File: src/rtl/frame_strobe_gen_pkg.sv
// Shared configuration-path definitions: FSM state encoding and the default
// command field widths used by both the config controller and the column
// strobe generators.
package frame_strobe_gen_pkg;

    localparam int DEF_COL_W          = 5;
    localparam int DEF_FRAME_W        = 5;
    localparam int DEF_FRAMES_PER_COL = 20;

    typedef enum logic [1:0] {
        ST_IDLE   = 2'd0,
        ST_SETUP  = 2'd1,
        ST_STROBE = 2'd2,
        ST_HOLD   = 2'd3
    } fsg_state_e;

    // Largest of three phase lengths; sizes the shared phase down-counter.
    function automatic int max3(input int a, input int b, input int c);
        int m;
        m = (a > b) ? a : b;
        return (m > c) ? m : c;
    endfunction

endpackage

File: src/rtl/frame_strobe_gen_if.sv
// Command handshake and strobe/status bundle between the config controller
// (master) and one column strobe generator (slave).
interface frame_strobe_gen_if
    import frame_strobe_gen_pkg::*;
#(
    parameter int COL_W           = DEF_COL_W,
    parameter int FRAME_W         = DEF_FRAME_W,
    parameter int MaxFramesPerCol = DEF_FRAMES_PER_COL
) ();

    logic                       cmd_valid;
    logic                       cmd_ready;
    logic [COL_W-1:0]           cmd_col;
    logic [FRAME_W-1:0]         cmd_frame;
    logic [MaxFramesPerCol-1:0] FrameStrobe;
    logic                       busy;
    logic                       done;
    logic                       err_range;
    logic                       err_clr;

    modport master (
        output cmd_valid, cmd_col, cmd_frame, err_clr,
        input  cmd_ready, FrameStrobe, busy, done, err_range
    );

    modport slave (
        input  cmd_valid, cmd_col, cmd_frame, err_clr,
        output cmd_ready, FrameStrobe, busy, done, err_range
    );

endinterface

File: src/rtl/frame_strobe_gen_strobe_decoder.sv
// Registered binary-to-one-hot decoder. While enabled the selected bit is
// driven high from a flop; otherwise all outputs are low. Indices outside
// WIDTH decode to all-zero so at most one bit can ever be set.
module frame_strobe_gen_strobe_decoder #(
    parameter int WIDTH = 20,
    parameter int SEL_W = 5
) (
    input  logic             CLK,
    input  logic             reset,
    input  logic             i_en,
    input  logic [SEL_W-1:0] i_sel,
    output logic [WIDTH-1:0] o_onehot
);

    logic [WIDTH-1:0] w_dec;
    logic [WIDTH-1:0] r_onehot;

    // Combinational one-hot decode of the select index.
    always_comb begin
        w_dec = '0;
        for (int i = 0; i < WIDTH; i++) begin
            w_dec[i] = (i_sel == SEL_W'(i));
        end
    end

    // Output flop; async reset clears every bit at once so no other bit can glitch high.
    always_ff @(posedge CLK or posedge reset) begin
        if (reset) begin
            r_onehot <= '0;
        end else if (i_en) begin
            r_onehot <= w_dec;
        end else begin
            r_onehot <= '0;
        end
    end

    assign o_onehot = r_onehot;

endmodule

File: src/rtl/frame_strobe_gen.sv
// Column configuration strobe generator. Accepts (column, frame) write
// commands, ignores other columns, flags out-of-range frames, and for a valid
// command produces a setup / strobe / hold sequence with a registered one-hot
// FrameStrobe decoded from the latched frame index.
module frame_strobe_gen
    import frame_strobe_gen_pkg::*;
#(
    parameter int MaxFramesPerCol = DEF_FRAMES_PER_COL,
    parameter int COL_W           = DEF_COL_W,
    parameter int FRAME_W         = DEF_FRAME_W,
    parameter int COL_ID          = 0,
    parameter int SETUP_CYCLES    = 1,
    parameter int STROBE_CYCLES   = 2,
    parameter int HOLD_CYCLES     = 1
) (
    input logic              CLK,
    input logic              reset,
    frame_strobe_gen_if.slave bus
);

    localparam int CNT_MAX = max3(SETUP_CYCLES, STROBE_CYCLES, HOLD_CYCLES);
    localparam int CNT_W   = $clog2(CNT_MAX + 1);

    // Reload values are phase length minus one: the counter expires at zero.
    localparam int SETUP_LD_I  = (SETUP_CYCLES  > 0) ? SETUP_CYCLES  - 1 : 0;
    localparam int STROBE_LD_I = (STROBE_CYCLES > 0) ? STROBE_CYCLES - 1 : 0;
    localparam int HOLD_LD_I   = (HOLD_CYCLES   > 0) ? HOLD_CYCLES   - 1 : 0;

    localparam logic [CNT_W-1:0] SETUP_LD  = CNT_W'(SETUP_LD_I);
    localparam logic [CNT_W-1:0] STROBE_LD = CNT_W'(STROBE_LD_I);
    localparam logic [CNT_W-1:0] HOLD_LD   = CNT_W'(HOLD_LD_I);

    if (STROBE_CYCLES < 1) begin : g_chk_strobe
        $error("frame_strobe_gen: STROBE_CYCLES must be at least 1");
    end
    if ((2 ** FRAME_W) < MaxFramesPerCol) begin : g_chk_frame_w
        $error("frame_strobe_gen: FRAME_W too narrow for MaxFramesPerCol");
    end

    fsg_state_e         r_state;
    fsg_state_e         w_state_nxt;
    logic [CNT_W-1:0]   r_cnt;
    logic [CNT_W-1:0]   w_cnt_nxt;
    logic [FRAME_W-1:0] r_frame;
    logic               r_ready;
    logic               r_done;
    logic               r_err;

    logic w_hs;
    logic w_col_hit;
    logic w_frame_bad;
    logic w_accept;
    logic w_err_set;

    // Frame compare is done one bit wider so MaxFramesPerCol == 2**FRAME_W still works.
    assign w_hs        = bus.cmd_valid && r_ready && (r_state == ST_IDLE);
    assign w_col_hit   = (bus.cmd_col == COL_W'(COL_ID));
    assign w_frame_bad = ({1'b0, bus.cmd_frame} >= (FRAME_W + 1)'(MaxFramesPerCol));
    assign w_accept    = w_hs && w_col_hit && !w_frame_bad;
    assign w_err_set   = w_hs && w_col_hit && w_frame_bad;

    // Next-state and counter reload; the counter is reloaded on every state entry.
    always_comb begin
        w_state_nxt = r_state;
        w_cnt_nxt   = r_cnt;
        case (r_state)
            ST_IDLE: begin
                if (w_accept) begin
                    if (SETUP_CYCLES > 0) begin
                        w_state_nxt = ST_SETUP;
                        w_cnt_nxt   = SETUP_LD;
                    end else begin
                        w_state_nxt = ST_STROBE;
                        w_cnt_nxt   = STROBE_LD;
                    end
                end
            end
            ST_SETUP: begin
                if (r_cnt == '0) begin
                    w_state_nxt = ST_STROBE;
                    w_cnt_nxt   = STROBE_LD;
                end else begin
                    w_cnt_nxt = r_cnt - CNT_W'(1);
                end
            end
            ST_STROBE: begin
                if (r_cnt == '0) begin
                    if (HOLD_CYCLES > 0) begin
                        w_state_nxt = ST_HOLD;
                        w_cnt_nxt   = HOLD_LD;
                    end else begin
                        w_state_nxt = ST_IDLE;
                        w_cnt_nxt   = '0;
                    end
                end else begin
                    w_cnt_nxt = r_cnt - CNT_W'(1);
                end
            end
            ST_HOLD: begin
                if (r_cnt == '0) begin
                    w_state_nxt = ST_IDLE;
                    w_cnt_nxt   = '0;
                end else begin
                    w_cnt_nxt = r_cnt - CNT_W'(1);
                end
            end
            default: begin
                w_state_nxt = ST_IDLE;
                w_cnt_nxt   = '0;
            end
        endcase
    end

    // State and phase counter registers.
    always_ff @(posedge CLK or posedge reset) begin
        if (reset) begin
            r_state <= ST_IDLE;
            r_cnt   <= '0;
        end else begin
            r_state <= w_state_nxt;
            r_cnt   <= w_cnt_nxt;
        end
    end

    // Latch the target frame on acceptance; the strobe never looks at cmd_* directly.
    always_ff @(posedge CLK) begin
        if (w_accept) begin
            r_frame <= bus.cmd_frame;
        end
    end

    // Registered handshake/status outputs: ready follows IDLE, done pulses on return to IDLE.
    always_ff @(posedge CLK or posedge reset) begin
        if (reset) begin
            r_ready <= 1'b0;
            r_done  <= 1'b0;
        end else begin
            r_ready <= (w_state_nxt == ST_IDLE);
            r_done  <= (r_state != ST_IDLE) && (w_state_nxt == ST_IDLE);
        end
    end

    // Sticky range error; a new error beats a simultaneous clear.
    always_ff @(posedge CLK or posedge reset) begin
        if (reset) begin
            r_err <= 1'b0;
        end else if (w_err_set) begin
            r_err <= 1'b1;
        end else if (bus.err_clr) begin
            r_err <= 1'b0;
        end
    end

    frame_strobe_gen_strobe_decoder #(
        .WIDTH (MaxFramesPerCol),
        .SEL_W (FRAME_W)
    ) u_strobe_decoder (
        .CLK      (CLK),
        .reset    (reset),
        .i_en     (r_state == ST_STROBE),
        .i_sel    (r_frame),
        .o_onehot (bus.FrameStrobe)
    );

    assign bus.cmd_ready = r_ready;
    assign bus.busy      = (r_state != ST_IDLE);
    assign bus.done      = r_done;
    assign bus.err_range = r_err;

endmodule

File: src/flat_wrapper.sv
// flat-port wrapper written by rule: the top's interface ports become plain ports
module frame_strobe_gen_flat import frame_strobe_gen_pkg::*;
#(
    parameter int MaxFramesPerCol = DEF_FRAMES_PER_COL,
    parameter int COL_W           = DEF_COL_W,
    parameter int FRAME_W         = DEF_FRAME_W,
    parameter int COL_ID          = 0,
    parameter int SETUP_CYCLES    = 1,
    parameter int STROBE_CYCLES   = 2,
    parameter int HOLD_CYCLES     = 1
)
  (CLK, reset, bus_cmd_valid, bus_cmd_col, bus_cmd_frame, bus_err_clr, bus_cmd_ready, bus_FrameStrobe, bus_busy, bus_done, bus_err_range);
  frame_strobe_gen_if #(.COL_W(COL_W), .FRAME_W(FRAME_W), .MaxFramesPerCol(MaxFramesPerCol)) bus_i ();
  input logic CLK;
  input logic reset;
  input wire logic [$bits(bus_i.cmd_valid)-1:0] bus_cmd_valid;
  input wire logic [$bits(bus_i.cmd_col)-1:0] bus_cmd_col;
  input wire logic [$bits(bus_i.cmd_frame)-1:0] bus_cmd_frame;
  input wire logic [$bits(bus_i.err_clr)-1:0] bus_err_clr;
  output wire logic [$bits(bus_i.cmd_ready)-1:0] bus_cmd_ready;
  output wire logic [$bits(bus_i.FrameStrobe)-1:0] bus_FrameStrobe;
  output wire logic [$bits(bus_i.busy)-1:0] bus_busy;
  output wire logic [$bits(bus_i.done)-1:0] bus_done;
  output wire logic [$bits(bus_i.err_range)-1:0] bus_err_range;
  assign bus_i.cmd_valid = bus_cmd_valid;
  assign bus_i.cmd_col = bus_cmd_col;
  assign bus_i.cmd_frame = bus_cmd_frame;
  assign bus_i.err_clr = bus_err_clr;
  assign bus_cmd_ready = bus_i.cmd_ready;
  assign bus_FrameStrobe = bus_i.FrameStrobe;
  assign bus_busy = bus_i.busy;
  assign bus_done = bus_i.done;
  assign bus_err_range = bus_i.err_range;
  frame_strobe_gen #(.MaxFramesPerCol(MaxFramesPerCol), .COL_W(COL_W), .FRAME_W(FRAME_W), .COL_ID(COL_ID), .SETUP_CYCLES(SETUP_CYCLES), .STROBE_CYCLES(STROBE_CYCLES), .HOLD_CYCLES(HOLD_CYCLES)) u_core (.CLK(CLK), .reset(reset), .bus(bus_i));
endmodule
File: config.mk
export PLATFORM = ihp-sg13g2
export DESIGN_NAME = frame_strobe_gen_flat
export DESIGN_NICKNAME = d
export VERILOG_FILES = /design/src/rtl/frame_strobe_gen_pkg.sv /design/src/rtl/frame_strobe_gen_if.sv /design/src/rtl/frame_strobe_gen_strobe_decoder.sv /design/src/rtl/frame_strobe_gen.sv /design/src/flat_wrapper.sv
export SDC_FILE = /design/constraint.sdc
export NUM_CORES = 1
export LEC_CHECK = 0
export ABC_AREA = 1
export BUFFER_PORTS_ARGS = -buffer_cell sg13g2_buf_2
export CORE_ASPECT_RATIO = 1.2
export CORE_MARGIN = 22
export CORE_UTILIZATION = 41
export CTS_CLUSTER_SIZE = 7
export DETAILED_ROUTE_END_ITERATION = 16
export GPL_TIMING_DRIVEN = 0
export PLACE_DENSITY = 0.74
export SLEW_MARGIN = 20
export SYNTH_ARGS = -nofsm -noshare
export SYNTH_HDL_FRONTEND = slang
export SYNTH_HIERARCHICAL = 1
export SYNTH_SLANG_ARGS = --single-unit
File: constraint.sdc
create_clock -name CLK -period 1.15 [get_ports CLK]
set_input_delay 0.115 -clock CLK [delete_from_list [all_inputs] [get_ports CLK]]
set_output_delay 0.115 -clock CLK [all_outputs]
set_load 0.1 [all_outputs]
==> metrics, run 1 <==
#FFs+latches synth=32; Initial Utilization=about 43%; H-tree depth=3; main flop type after synthesis=dfrbpq_1; diode count=0; Max stage delay on crit path=about 0.20 ns; relative slew slack=91.12%; complex-gate fraction of the synthesized area=3.870%; Synth cell types=18; Final HPWL DP=3.123 mm; Via Count=944; via density per instance=5.075; detailed-route wire length per cell=21.11 µm; number of global-route vias before repair=950; crit path kind=flop to flop; RSZ-0062 raised after global routing=false; DRT iter0 DRCs=38; maxcap violations=0; Internal=about 2.1 mW; skew final=0.006187 ns; layout net count=slightly above 200; status=complete, no violations; Hold Vio Cnt, Final=0; Pwr Density=just under 1000 mW/mm²; dpl cells=between 150 and 200; post-route cell area=~0.0029 mm²; DRC violations left=0; max-slew violation count=0; sequential power share=about three fifths; clk sink count=32; final setup vio count=0; Critical-path top delay cell=dfrbpq_1; CTS tree=done; Mapped Cells=around 130; DRT Pass-1 Iters=4; share of layout cells above drive strength 1=between 30% and 40%; Overall Global Routing Usage=3.966%; fraction of synthesized area in multiplexers=0%; CTS Buf Count=9; endpoint class of the critical path=flop; Max Freq=953.4 MHz; Max IR drop VDD=between 7000 and 8000 µV; Layout fillers=320; CTS hold repair buffers=0; Critical Path, Cell by Cell=nor2_2 -> nor2b_2 -> nand3_1 -> buf_4 -> buf_2 -> o21ai_1; largest family of logic cells by synthesized area=simple AND/OR/NAND/NOR gates; total power draw=between 2 and 3 mW; Layout Cells excl Fill=186; Slew @ Worst Pin=~0.22 ns; aggregate routed wire length=roughly 4 mm; Clk Latency, worst-skew pair=~0.21 ns; Yosys top cell area share=between 60% and 70%; clock power share=a little under a fifth; global-route wire length before repair=just under 6 mm; Chip Width=between 100 and 150 µm; Netlist Area Pre-Place=around 0.0023 mm²; GR Overflow Total=0; placed standard-cell area=about 0.0027 mm²; Layout area overhead=23.99%; Psw=0.7037 mW; CP arrival=around 1.1 ns; clock root cell=buf_4; die area=0.01434 mm²; min-delay worst type=primary input to flop; XOR/XNOR share of the synthesized area=0%; top-count cell post-synth=dfrbpq_1; leading post-synthesis cells by cell area=dfrbpq_1 67%, nand2_1 4.6%, nor2b_1 4.6%; LEAKAGE=170.6 nW; max-fanout violation count=0; synth warn=5; minimum clock period=1.049 ns; row cnt=21; tap cells=0; post-route ant nets=0; clk slew on worst S/H paths=0.04 ns; period utilization=91.20%; crit start category=flop; post-synthesis sequential area ratio=between 60% and 70%; Mapped Avg Cell Area=between 15 and 20 µm²; initial antenna violation count=0; Combinational Power Share=21.0%; Data required, critical path=~1.2 ns; crit-path max FO=8; maximum clock insertion buffer count=2; Simple-Gate Fraction of Synth Area=approximately a quarter; Synth top cells by count=32 x dfrbpq_1, 18 x inv_1, 15 x nand2_1; setup TNS=0 ns; routability cong.=0.5358; Ports=38; Sw Ratio=24.99%; die height=126.8 µm; PortBufs=37; Synth area leader=dfrbpq_1; largest net degree at the start of global routing=9; CORE AREA=approximately 0.0054 mm²
-- final cells by class --
cell class	instances	area (µm²)	share of cell area, %
inverter	20	116.1	3.995
sequential	32	1568	53.93
buffer	1	14.52	0.4994
timing repair buffer	46	402.8	13.86
multi-input combinational	73	638.7	21.97
clock buffer	9	130.6	4.494
tie	5	36.29	1.248
-- worst max-delay path, delay by kind of cell, from the launching register on --
family          cells  cell delay [ns]
simple gates        3             0.39
compound gates      1             0.09
flops               1             0.20
buf+inv             2             0.24
-- through the flow --
step	util [%]	setup slack (ns)	hold WS (ns)
finish	53.35	0.1012	0.03575
global route	53.35	0.01450	0.02039
CTS	52.65	0.005764	0.02783
detailed placement	50.25	0.02734	0.2518
global placement	49.72	0.1715	0.2483
floorplan	-	0.04630	0.1888
-- power by group through the flow --
| stage | Sequential [mW] | Clock (mW) | Combinational [mW] |
|---|---|---|---|
| detailed placement | 1.73 | 0 | 0.569 |
| finish | 1.71 | 0.516 | 0.590 |
| global route | 1.72 | 0.580 | 0.629 |
| global placement | 1.72 | 0 | 0.560 |
| floorplan | 1.86 | 0 | 0.309 |
| CTS | 1.71 | 0.529 | 0.570 |
-- cells in the final DEF (no fill, tap or decap), types with 5 or more instances in the layout --
cell and n:
buf_1 8, buf_2 38, buf_4 10, dfrbpq_1 32, inv_1 18, nand2_1 15, nand2_2 5, nor2_1 12
nor2_2 5, nor2b_1 12, nor3_1 5, o21ai_1 9, tiehi 5
-- kinds of logic after synthesis --
family	count (synthesis)
and+or+nand+nor	63
DFF	32
buffers and inverters	21
AOI/OAI and AO/OA	10
other	1
-- per-layer routing --
layer	GRT usage, %	up-vias	wire (µm)
Metal1	-	528	-
Metal2	10.56	405	2266
Metal3	5.887	11	1623
Metal4	0	0	37
Metal5	0	-	0
-- sequential cells by signal (all words and copies together) (netlist names) --
signal	cells
u_core/bus.done	1
u_core/r_state	2
u_core/r_cnt	2
u_core/bus.err_range	1
u_core/u_strobe_decoder/o_onehot	20
u_core/bus.cmd_ready	1
u_core/r_frame	5
-- final timing paths --
| path | from | end | slack [ns] | depth (start not counted) |
|---|---|---|---|---|
| max in group asynchronous | reset | u_core/u_strobe_decoder/o_onehot[12] | 0.73 | 3 |
| worst max register to register | u_core/r_state[0] | u_core/r_frame[1] | 0.10 | 6 |
| min in group asynchronous | reset | u_core/r_state[1] | 0.26 | 2 |
| worst min register to register | u_core/bus.err_range | u_core/bus.err_range | 0.30 | 2 |
| worst max-delay path | u_core/r_state[0] | u_core/r_frame[1] | 0.10 | 6 |
| worst min-delay path | bus_err_clr | u_core/bus.err_range | 0.04 | 2 |
-- what timing repair did --
| item | in CTS | in global routing |
|---|---|---|
| setup buffers | 0 | 5 |
| endpoints found under the setup margin | 0 | 4 |
| gates resized for setup | 0 | 1 |
No activity file was read; power rests on OpenSTA's default activity.
==> run 2: changes to the inputs <==
Settings changed: ABC_AREA 1 to not set, PLACE_DENSITY 0.74 to 0.75.
==> run 2 against run 1 <==
Combinational power is 1% lower. Wire length is 2.2% lower. Power is 4.4% higher. Synthesized area is 4.1% lower. Register-to-register slack better by 0.04 ns. Global-route usage increased by 0.12 points. First-iteration DRC count down 18%. Clock skew shrank 0.0012 ns. Non-clock buffer count down 3. Core utilization fell by 0.12 points. Maximum frequency is 3.8% higher. Worst hold slack improved by 0.056 ns.
==> metrics, run 2 <==
status=complete, no violations; Simple-Gate Fraction of Synth Area=18.97% (-4.4 points); top-count cell post-synth=dfrbpq_1; clk slew on worst S/H paths=0.04 ns (about the same); Max IR drop VDD=7854 µV (+5.3%); detailed-route wire length per cell=23.43 µm (+11%); Worst Hold Launch=bus_cmd_frame[0]; max-slew violation count=0 (unchanged); Max stage delay on crit path=0.23 ns (+0.03 ns); FF-to-FF setup slack=0.14 ns (+0.04 ns); Critical Path, Cell by Cell=nor2_2 -> nand4_1 -> buf_4 -> nand2b_2 -> mux2_1; GR Util Metal3=6.933% (+1.0 points); most common cell after layout, fill and taps aside=buf_2; Slew @ Worst Pin=0.2204 ns (-0.002292 ns); relative slew slack=91.21% (+0.091 points); leading post-synthesis cells by cell area=dfrbpq_1 70%, nor3_1 8.5%, mux2_1 3.2%; Mapped Cells=102 (-20%); Clk Latency, worst-skew pair=0.21 ns (about the same); sequential power share=59.5% (-1.2 points); Mapped Avg Cell Area=22.04 µm² (+19%); Overall Global Routing Usage=4.087% (+0.12 points); Post-Place Worst Slack=0.004312 ns (-0.02303 ns); routability cong.=0.5463 (+2.0%); Netlist Area Pre-Place=0.002248 mm² (-4.1%); CORE AREA=0.005334 mm² (-2.1%); Psw=0.7299 mW (+3.7%); clock root cell=buf_4; Layout area overhead=26.31%; skew final=0.004939 ns (-0.001247 ns); crit path kind=flop to flop; Chip Width=111.6 µm (-1.3%); #FFs+latches synth=32 (unchanged); Synth top cells by count=32 x dfrbpq_1, 21 x nor3_1, 7 x inv_1; placed standard-cell area=0.002636 mm² (-3.7%); initial antenna violation count=0 (unchanged); setup TNS=0 ns (unchanged); die height=125.1 µm (-1.4%); post-synthesis sequential area ratio=69.73% (+2.9 points); CTS tree=done; Ports=38 (unchanged); Critical-path top delay cell=dfrbpq_1; max FFs per register=20 (unchanged); via density per instance=5.152 (+1.5%); largest net degree at the start of global routing=9 (unchanged); tap cells=0 (unchanged); Metal4 usage=0% (unchanged); hold path endpoint=u_core/r_frame[0]; crit-path max FO=6 (-2); grt peak-use layer=Metal2; Sw Ratio=24.84% (-0.15 points); Layout Cells excl Fill=164 (-12%); endpoint class of the critical path=flop; Internal=2.208 mW (+4.6%); most frequent cells in the layout=37 x buf_2, 31 x dfrbpq_1, 21 x nor3_1; layout net count=173 (-14%); R2R depth=5 (-1); Via Count=845 (-10%); Setup WS post-layout=0.1398 ns (+0.03869 ns); Synth area leader=dfrbpq_1; Layout fillers=296 (-7.5%); PortBufs=37 (unchanged); die area=0.01396 mm² (-2.6%); Yosys top cell area share=69.73% (+2.9 points); Synth cell types=21 (+3); Hold Vio Cnt, Final=0 (unchanged); largest family of logic cells by synthesized area=simple AND/OR/NAND/NOR gates; DRC violations left=0 (unchanged); clk sink count=32 (unchanged); DRT Pass-1 Iters=4 (unchanged); Metal2 Usage GRT=9.738% (-0.82 points); dpl cells=146 (-15%); Initial Utilization=42.14% (-0.88 points); Pwr Density=1035 mW/mm² (+6.8%); Combinational Power Share=19.9% (-1.1 points); H-tree depth=3 (unchanged); Max Freq=989.9 MHz (+3.8%); maximum clock insertion buffer count=2 (unchanged); RR Startpoint=u_core/r_state[1]; synth warn=5 (unchanged); global-route wire length before repair=5.976 mm (+3.0%); RSZ-0062 raised after global routing=false; share of layout cells above drive strength 1=33.54% (+0.74 points); complex-gate fraction of the synthesized area=3.228% (-0.64 points); crit start category=flop; XOR/XNOR share of the synthesized area=0.6457% (+0.65 points); post-route ant nets=0 (unchanged); post-route cell area=0.002840 mm² (-2.3%); Data required, critical path=1.24 ns (about the same); Final HPWL DP=3.096 mm (-0.85%); minimum clock period=1.010 ns (-0.03869 ns); number of global-route vias before repair=908 (-4.4%); final setup vio count=0 (unchanged); CTS hold repair buffers=0 (unchanged); fraction of synthesized area in multiplexers=4.116% (+4.1 points); diode count=0 (unchanged); Hold Path Cell Cnt=2 (unchanged); DRT iter0 DRCs=31 (-18%); main flop type after synthesis=dfrbpq_1; CP arrival=1.10 ns (-0.03 ns); CTS Buf Count=9 (unchanged); min-delay worst type=primary input to flop; R2R Path End=u_core/r_frame[3]; clock power share=20.6% (+2.3 points); maxcap violations=0 (unchanged); final core utilization=53.23% (-0.12 points); GR Overflow Total=0 (unchanged); aggregate routed wire length=3.842 mm (-2.2%); period utilization=87.84% (-3.4 points); LEAKAGE=171.1 nW (+0.30%); max-fanout violation count=0 (unchanged); row cnt=21 (unchanged)
run 2: cell count changes in the layout (fill, tap and decap cells not counted), moves of 5 or more:
cell     change
inv_1       -11
nor2b_1      -9
nor3_1      +16
nand2_1     -12
nor2_1       -7
nand2_2      -5
run 2: worst max-delay path by stage:
| stage | start | to | slack [ns] | depth (start not counted) |
|---|---|---|---|---|
| after global placement | u_core/r_state[1] | u_core/r_frame[0] | 0.04 | 4 |
| after floorplan | u_core/bus.cmd_ready | u_core/r_frame[3] | 0.05 | 4 |
| after detailed placement | u_core/r_state[1] | u_core/r_frame[1] | 0.004 | 4 |
| final | u_core/r_state[1] | u_core/r_frame[3] | 0.14 | 5 |
| after global routing | u_core/r_state[1] | u_core/r_frame[1] | 0.08 | 5 |
| after CTS | u_core/r_state[1] | u_core/r_frame[1] | 0.004 | 4 |
run 2: logic make-up (layout without fill, tap and decap cells):
family,count (synthesis),after routing
AO/OA/AOI/OAI,8,8
AND/OR/NAND/NOR,46,46
flip-flops,32,32
multiplexers,5,5
XOR/XNOR,1,1
other,1,5
buffers and inverters,9,67
run 2: repair_timing:
action,CTS,global route
pin swaps,1,1
gates resized for setup,0,0
setup endpoints to repair,3,6
setup buffers,0,2
run 2: layout make-up:
| type | count | area [µm²] | share of cell area [%] |
|---|---|---|---|
| Multi-Input combinational cell | 60 | 606.0 | 21.34 |
| Sequential cell | 32 | 1569 | 55.27 |
| Tie cell | 5 | 36.29 | 1.278 |
| Buffer | 2 | 29.03 | 1.022 |
| Inverter | 7 | 38.10 | 1.342 |
| Clock buffer | 16 | 181.4 | 6.390 |
| Timing Repair Buffer | 42 | 379.2 | 13.35 |
run 2: metal layers:
metal / wire length (µm) / up-vias
Metal1: - / 484
Metal2: 2032 / 359
Metal3: 1796 / 2
Metal4: 13 / 0
Metal5: 0 / -
run 2: worst max-delay path: cells and delay by family, from the launching register on:
kind                   cells  cell delay, ns
flip-flops                 1            0.23
multiplexers               1            0.16
buffers and inverters      1            0.11
AND/OR/NAND/NOR            3            0.40
run 2: per-stage QoR:
stage | total power [mW] | hold slack [ns]
floorplan | 2.225 | 0.2291
global placement | 2.338 | 0.2788
detailed placement | 2.355 | 0.2948
CTS | 2.967 | 0.08409
global route | 3.063 | 0.07946
finish | 2.938 | 0.09203
run 2: power by group through the flow:
stage                     Combinational [mW]  Sequential (mW)  Clock (mW)
after floorplan                        0.282             1.94           0
after CTS                              0.587             1.75       0.629
after global placement                 0.579             1.76           0
final                                  0.584             1.75       0.606
after global routing                   0.630             1.76       0.676
after detailed placement               0.588             1.77           0
==> run 3: changes to the inputs <==
Settings changed: CTS_BUF_LIST set to sg13g2_buf_8, GPL_ROUTABILITY_DRIVEN set to 0.
==> run 3 against run 2 <==
Clock skew fell by 0.0017 ns. Combinational power hardly changed. Non-clock buffer count stayed put. Power up 10%. Sequential share of layout area is 1.3 points lower. Critical path depth stayed put. Final cell count unchanged. Final area rose by 2.4%. Largest cell class unchanged.
==> metrics, run 3 (synthesized netlist as in run 2, its figures left out) <==
status=complete, no violations; global-route wire length before repair=6.055 mm (+1.3%); Layout fillers=302 (+2.0%); Final HPWL DP=3.096 mm (unchanged); total power draw=3.244 mW (+10%); share of layout cells above drive strength 1=33.54% (unchanged); clk sink count=32 (unchanged); Initial Utilization=42.14% (unchanged); Via Count=873 (+3.3%); crit-path max FO=6 (unchanged); setup TNS=0 ns (unchanged); WL Metal2=2.048 mm (+0.79%); DRT Pass-1 Iters=4 (unchanged); DRC violations left=0 (unchanged); CP arrival=1.05 ns (-0.05 ns); maxcap violations=0 (unchanged); maximum clock insertion buffer count=2 (unchanged); clock root cell=buf_8; via density per instance=5.323 (+3.3%); Hold Vio Cnt, Final=0 (unchanged); row cnt=21 (unchanged); clk slew on worst S/H paths=0.03 ns (about the same); most common cell after layout, fill and taps aside=buf_2; H-tree depth=3 (unchanged); RSZ-0062 raised after global routing=false; Pwr Density=1115 mW/mm² (+7.8%); endpoint class of the critical path=flop; final setup vio count=0 (unchanged); PortBufs=37 (unchanged); DRT iter0 DRCs=36 (+16%); max-slew violation count=0 (unchanged); Metal3 wire len=1.814 mm (+1.0%); crit path kind=flop to flop; Max stage delay on crit path=0.23 ns (about the same); Max IR drop VDD=7719 µV (-1.7%); Slew @ Worst Pin=0.2204 ns (-0.0000004768 ns); largest net degree at the start of global routing=9 (unchanged); tap cells=0 (unchanged); Clk Latency, worst-skew pair=0.17 ns (-0.04 ns); final core utilization=54.52% (+1.3 points); period utilization=87.66% (-0.18 points); initial antenna violation count=0 (unchanged); most frequent cells in the layout=37 x buf_2, 31 x dfrbpq_1, 21 x nor3_1; CTS hold repair buffers=0 (unchanged); Max Freq=992.0 MHz (+0.20%); hold slack=0.1373 ns (+0.04525 ns); minimum clock period=1.008 ns (-0.002055 ns); min-delay worst type=primary input to flop; CTS Buf Count=9 (unchanged); Worst path top cell family by delay=simple AND/OR/NAND/NOR gates; Data required, critical path=1.20 ns (-0.04 ns); max FFs per register=20 (unchanged); CP bufs+invs=1 (unchanged); Overall Global Routing Usage=4.199% (+0.11 points); skew final=0.003252 ns (-0.001687 ns); max-fanout violation count=0 (unchanged); CTS tree=done; detailed-route wire length per cell=23.68 µm (+1.1%); Critical-path top delay cell=dfrbpq_1; Setup WS post-layout=0.1419 ns (+0.002055 ns); post-route ant nets=0 (unchanged); die area=0.01396 mm² (unchanged); post-route cell area=0.002908 mm² (+2.4%); LEAKAGE=166.8 nW (-2.5%); crit start category=flop; layout net count=173 (unchanged); Critical Path, Cell by Cell=nor2_2 -> nand4_1 -> buf_4 -> nand2b_2 -> mux2_1; Ports=38 (unchanged); number of global-route vias before repair=920 (+1.3%); diode count=0 (unchanged); dpl cells=146 (unchanged); Layout Cells excl Fill=164 (unchanged); Layout area overhead=29.38%; GR Overflow Total=0 (unchanged); Post-Place Worst Slack=0.004312 ns (unchanged); CORE AREA=0.005334 mm² (unchanged); Chip Width=111.6 µm (unchanged); relative slew slack=91.21% (unchanged); placed standard-cell area=0.002636 mm² (unchanged); die height=125.1 µm (unchanged); Metal4 routed WL=21 µm (+62%); aggregate routed wire length=3.884 mm (+1.1%)
[run 3: cell types whose count changed in the layout (fill, tap and decap cells not counted), sizes merged]
cell  delta
buf      -7
inv      +7
[run 3: repair_timing]
action | in CTS | in global routing
pin swaps | 1 | 1
endpoints found under the setup margin | 1 | 6
gates resized for setup | 0 | 0
endpoints found under the hold margin | 0 | 0
setup buffers | 0 | 2
[run 3: worst paths after layout]
path | from | end | slack (ns) | cells past startpoint
worst max-delay path | u_core/r_state[1] | u_core/r_frame[3] | 0.14 | 5
worst min-delay path | bus_cmd_frame[0] | u_core/r_frame[0] | 0.14 | 2
worst max register to register | u_core/r_state[1] | u_core/r_frame[3] | 0.14 | 5
worst min register to register | u_core/r_cnt[1] | u_core/r_cnt[1] | 0.30 | 2
max in group asynchronous | reset | u_core/u_strobe_decoder/o_onehot[11] | 0.43 | 4
min in group asynchronous | reset | u_core/u_strobe_decoder/o_onehot[6] | 0.21 | 2
[run 3: layout make-up]
type / instances / area (µm²) / area share (%)
Clock inverter: 7 / 38.10 / 1.310
Buffer: 2 / 29.03 / 0.9981
Tie cell: 5 / 36.29 / 1.248
Clock buffer: 9 / 212.3 / 7.299
Inverter: 7 / 38.10 / 1.310
Timing Repair Buffer: 42 / 379.2 / 13.04
Multi-Input combinational cell: 60 / 606.0 / 20.84
Sequential cell: 32 / 1569 / 53.96
[run 3: metal layers]
metal   vias up  part of all wire, %  GRT usage [%]
Metal1      486                    -              -
Metal2      379                   53          10.29
Metal3        8                   47          6.907
Metal4        0                 0.54              0
Metal5        -                    0              0
[run 3: power by group]
part	switching (mW)	internal (mW)
Sequential	0.0655	1.69
Combinational	0.412	0.172
Clock	0.316	0.591
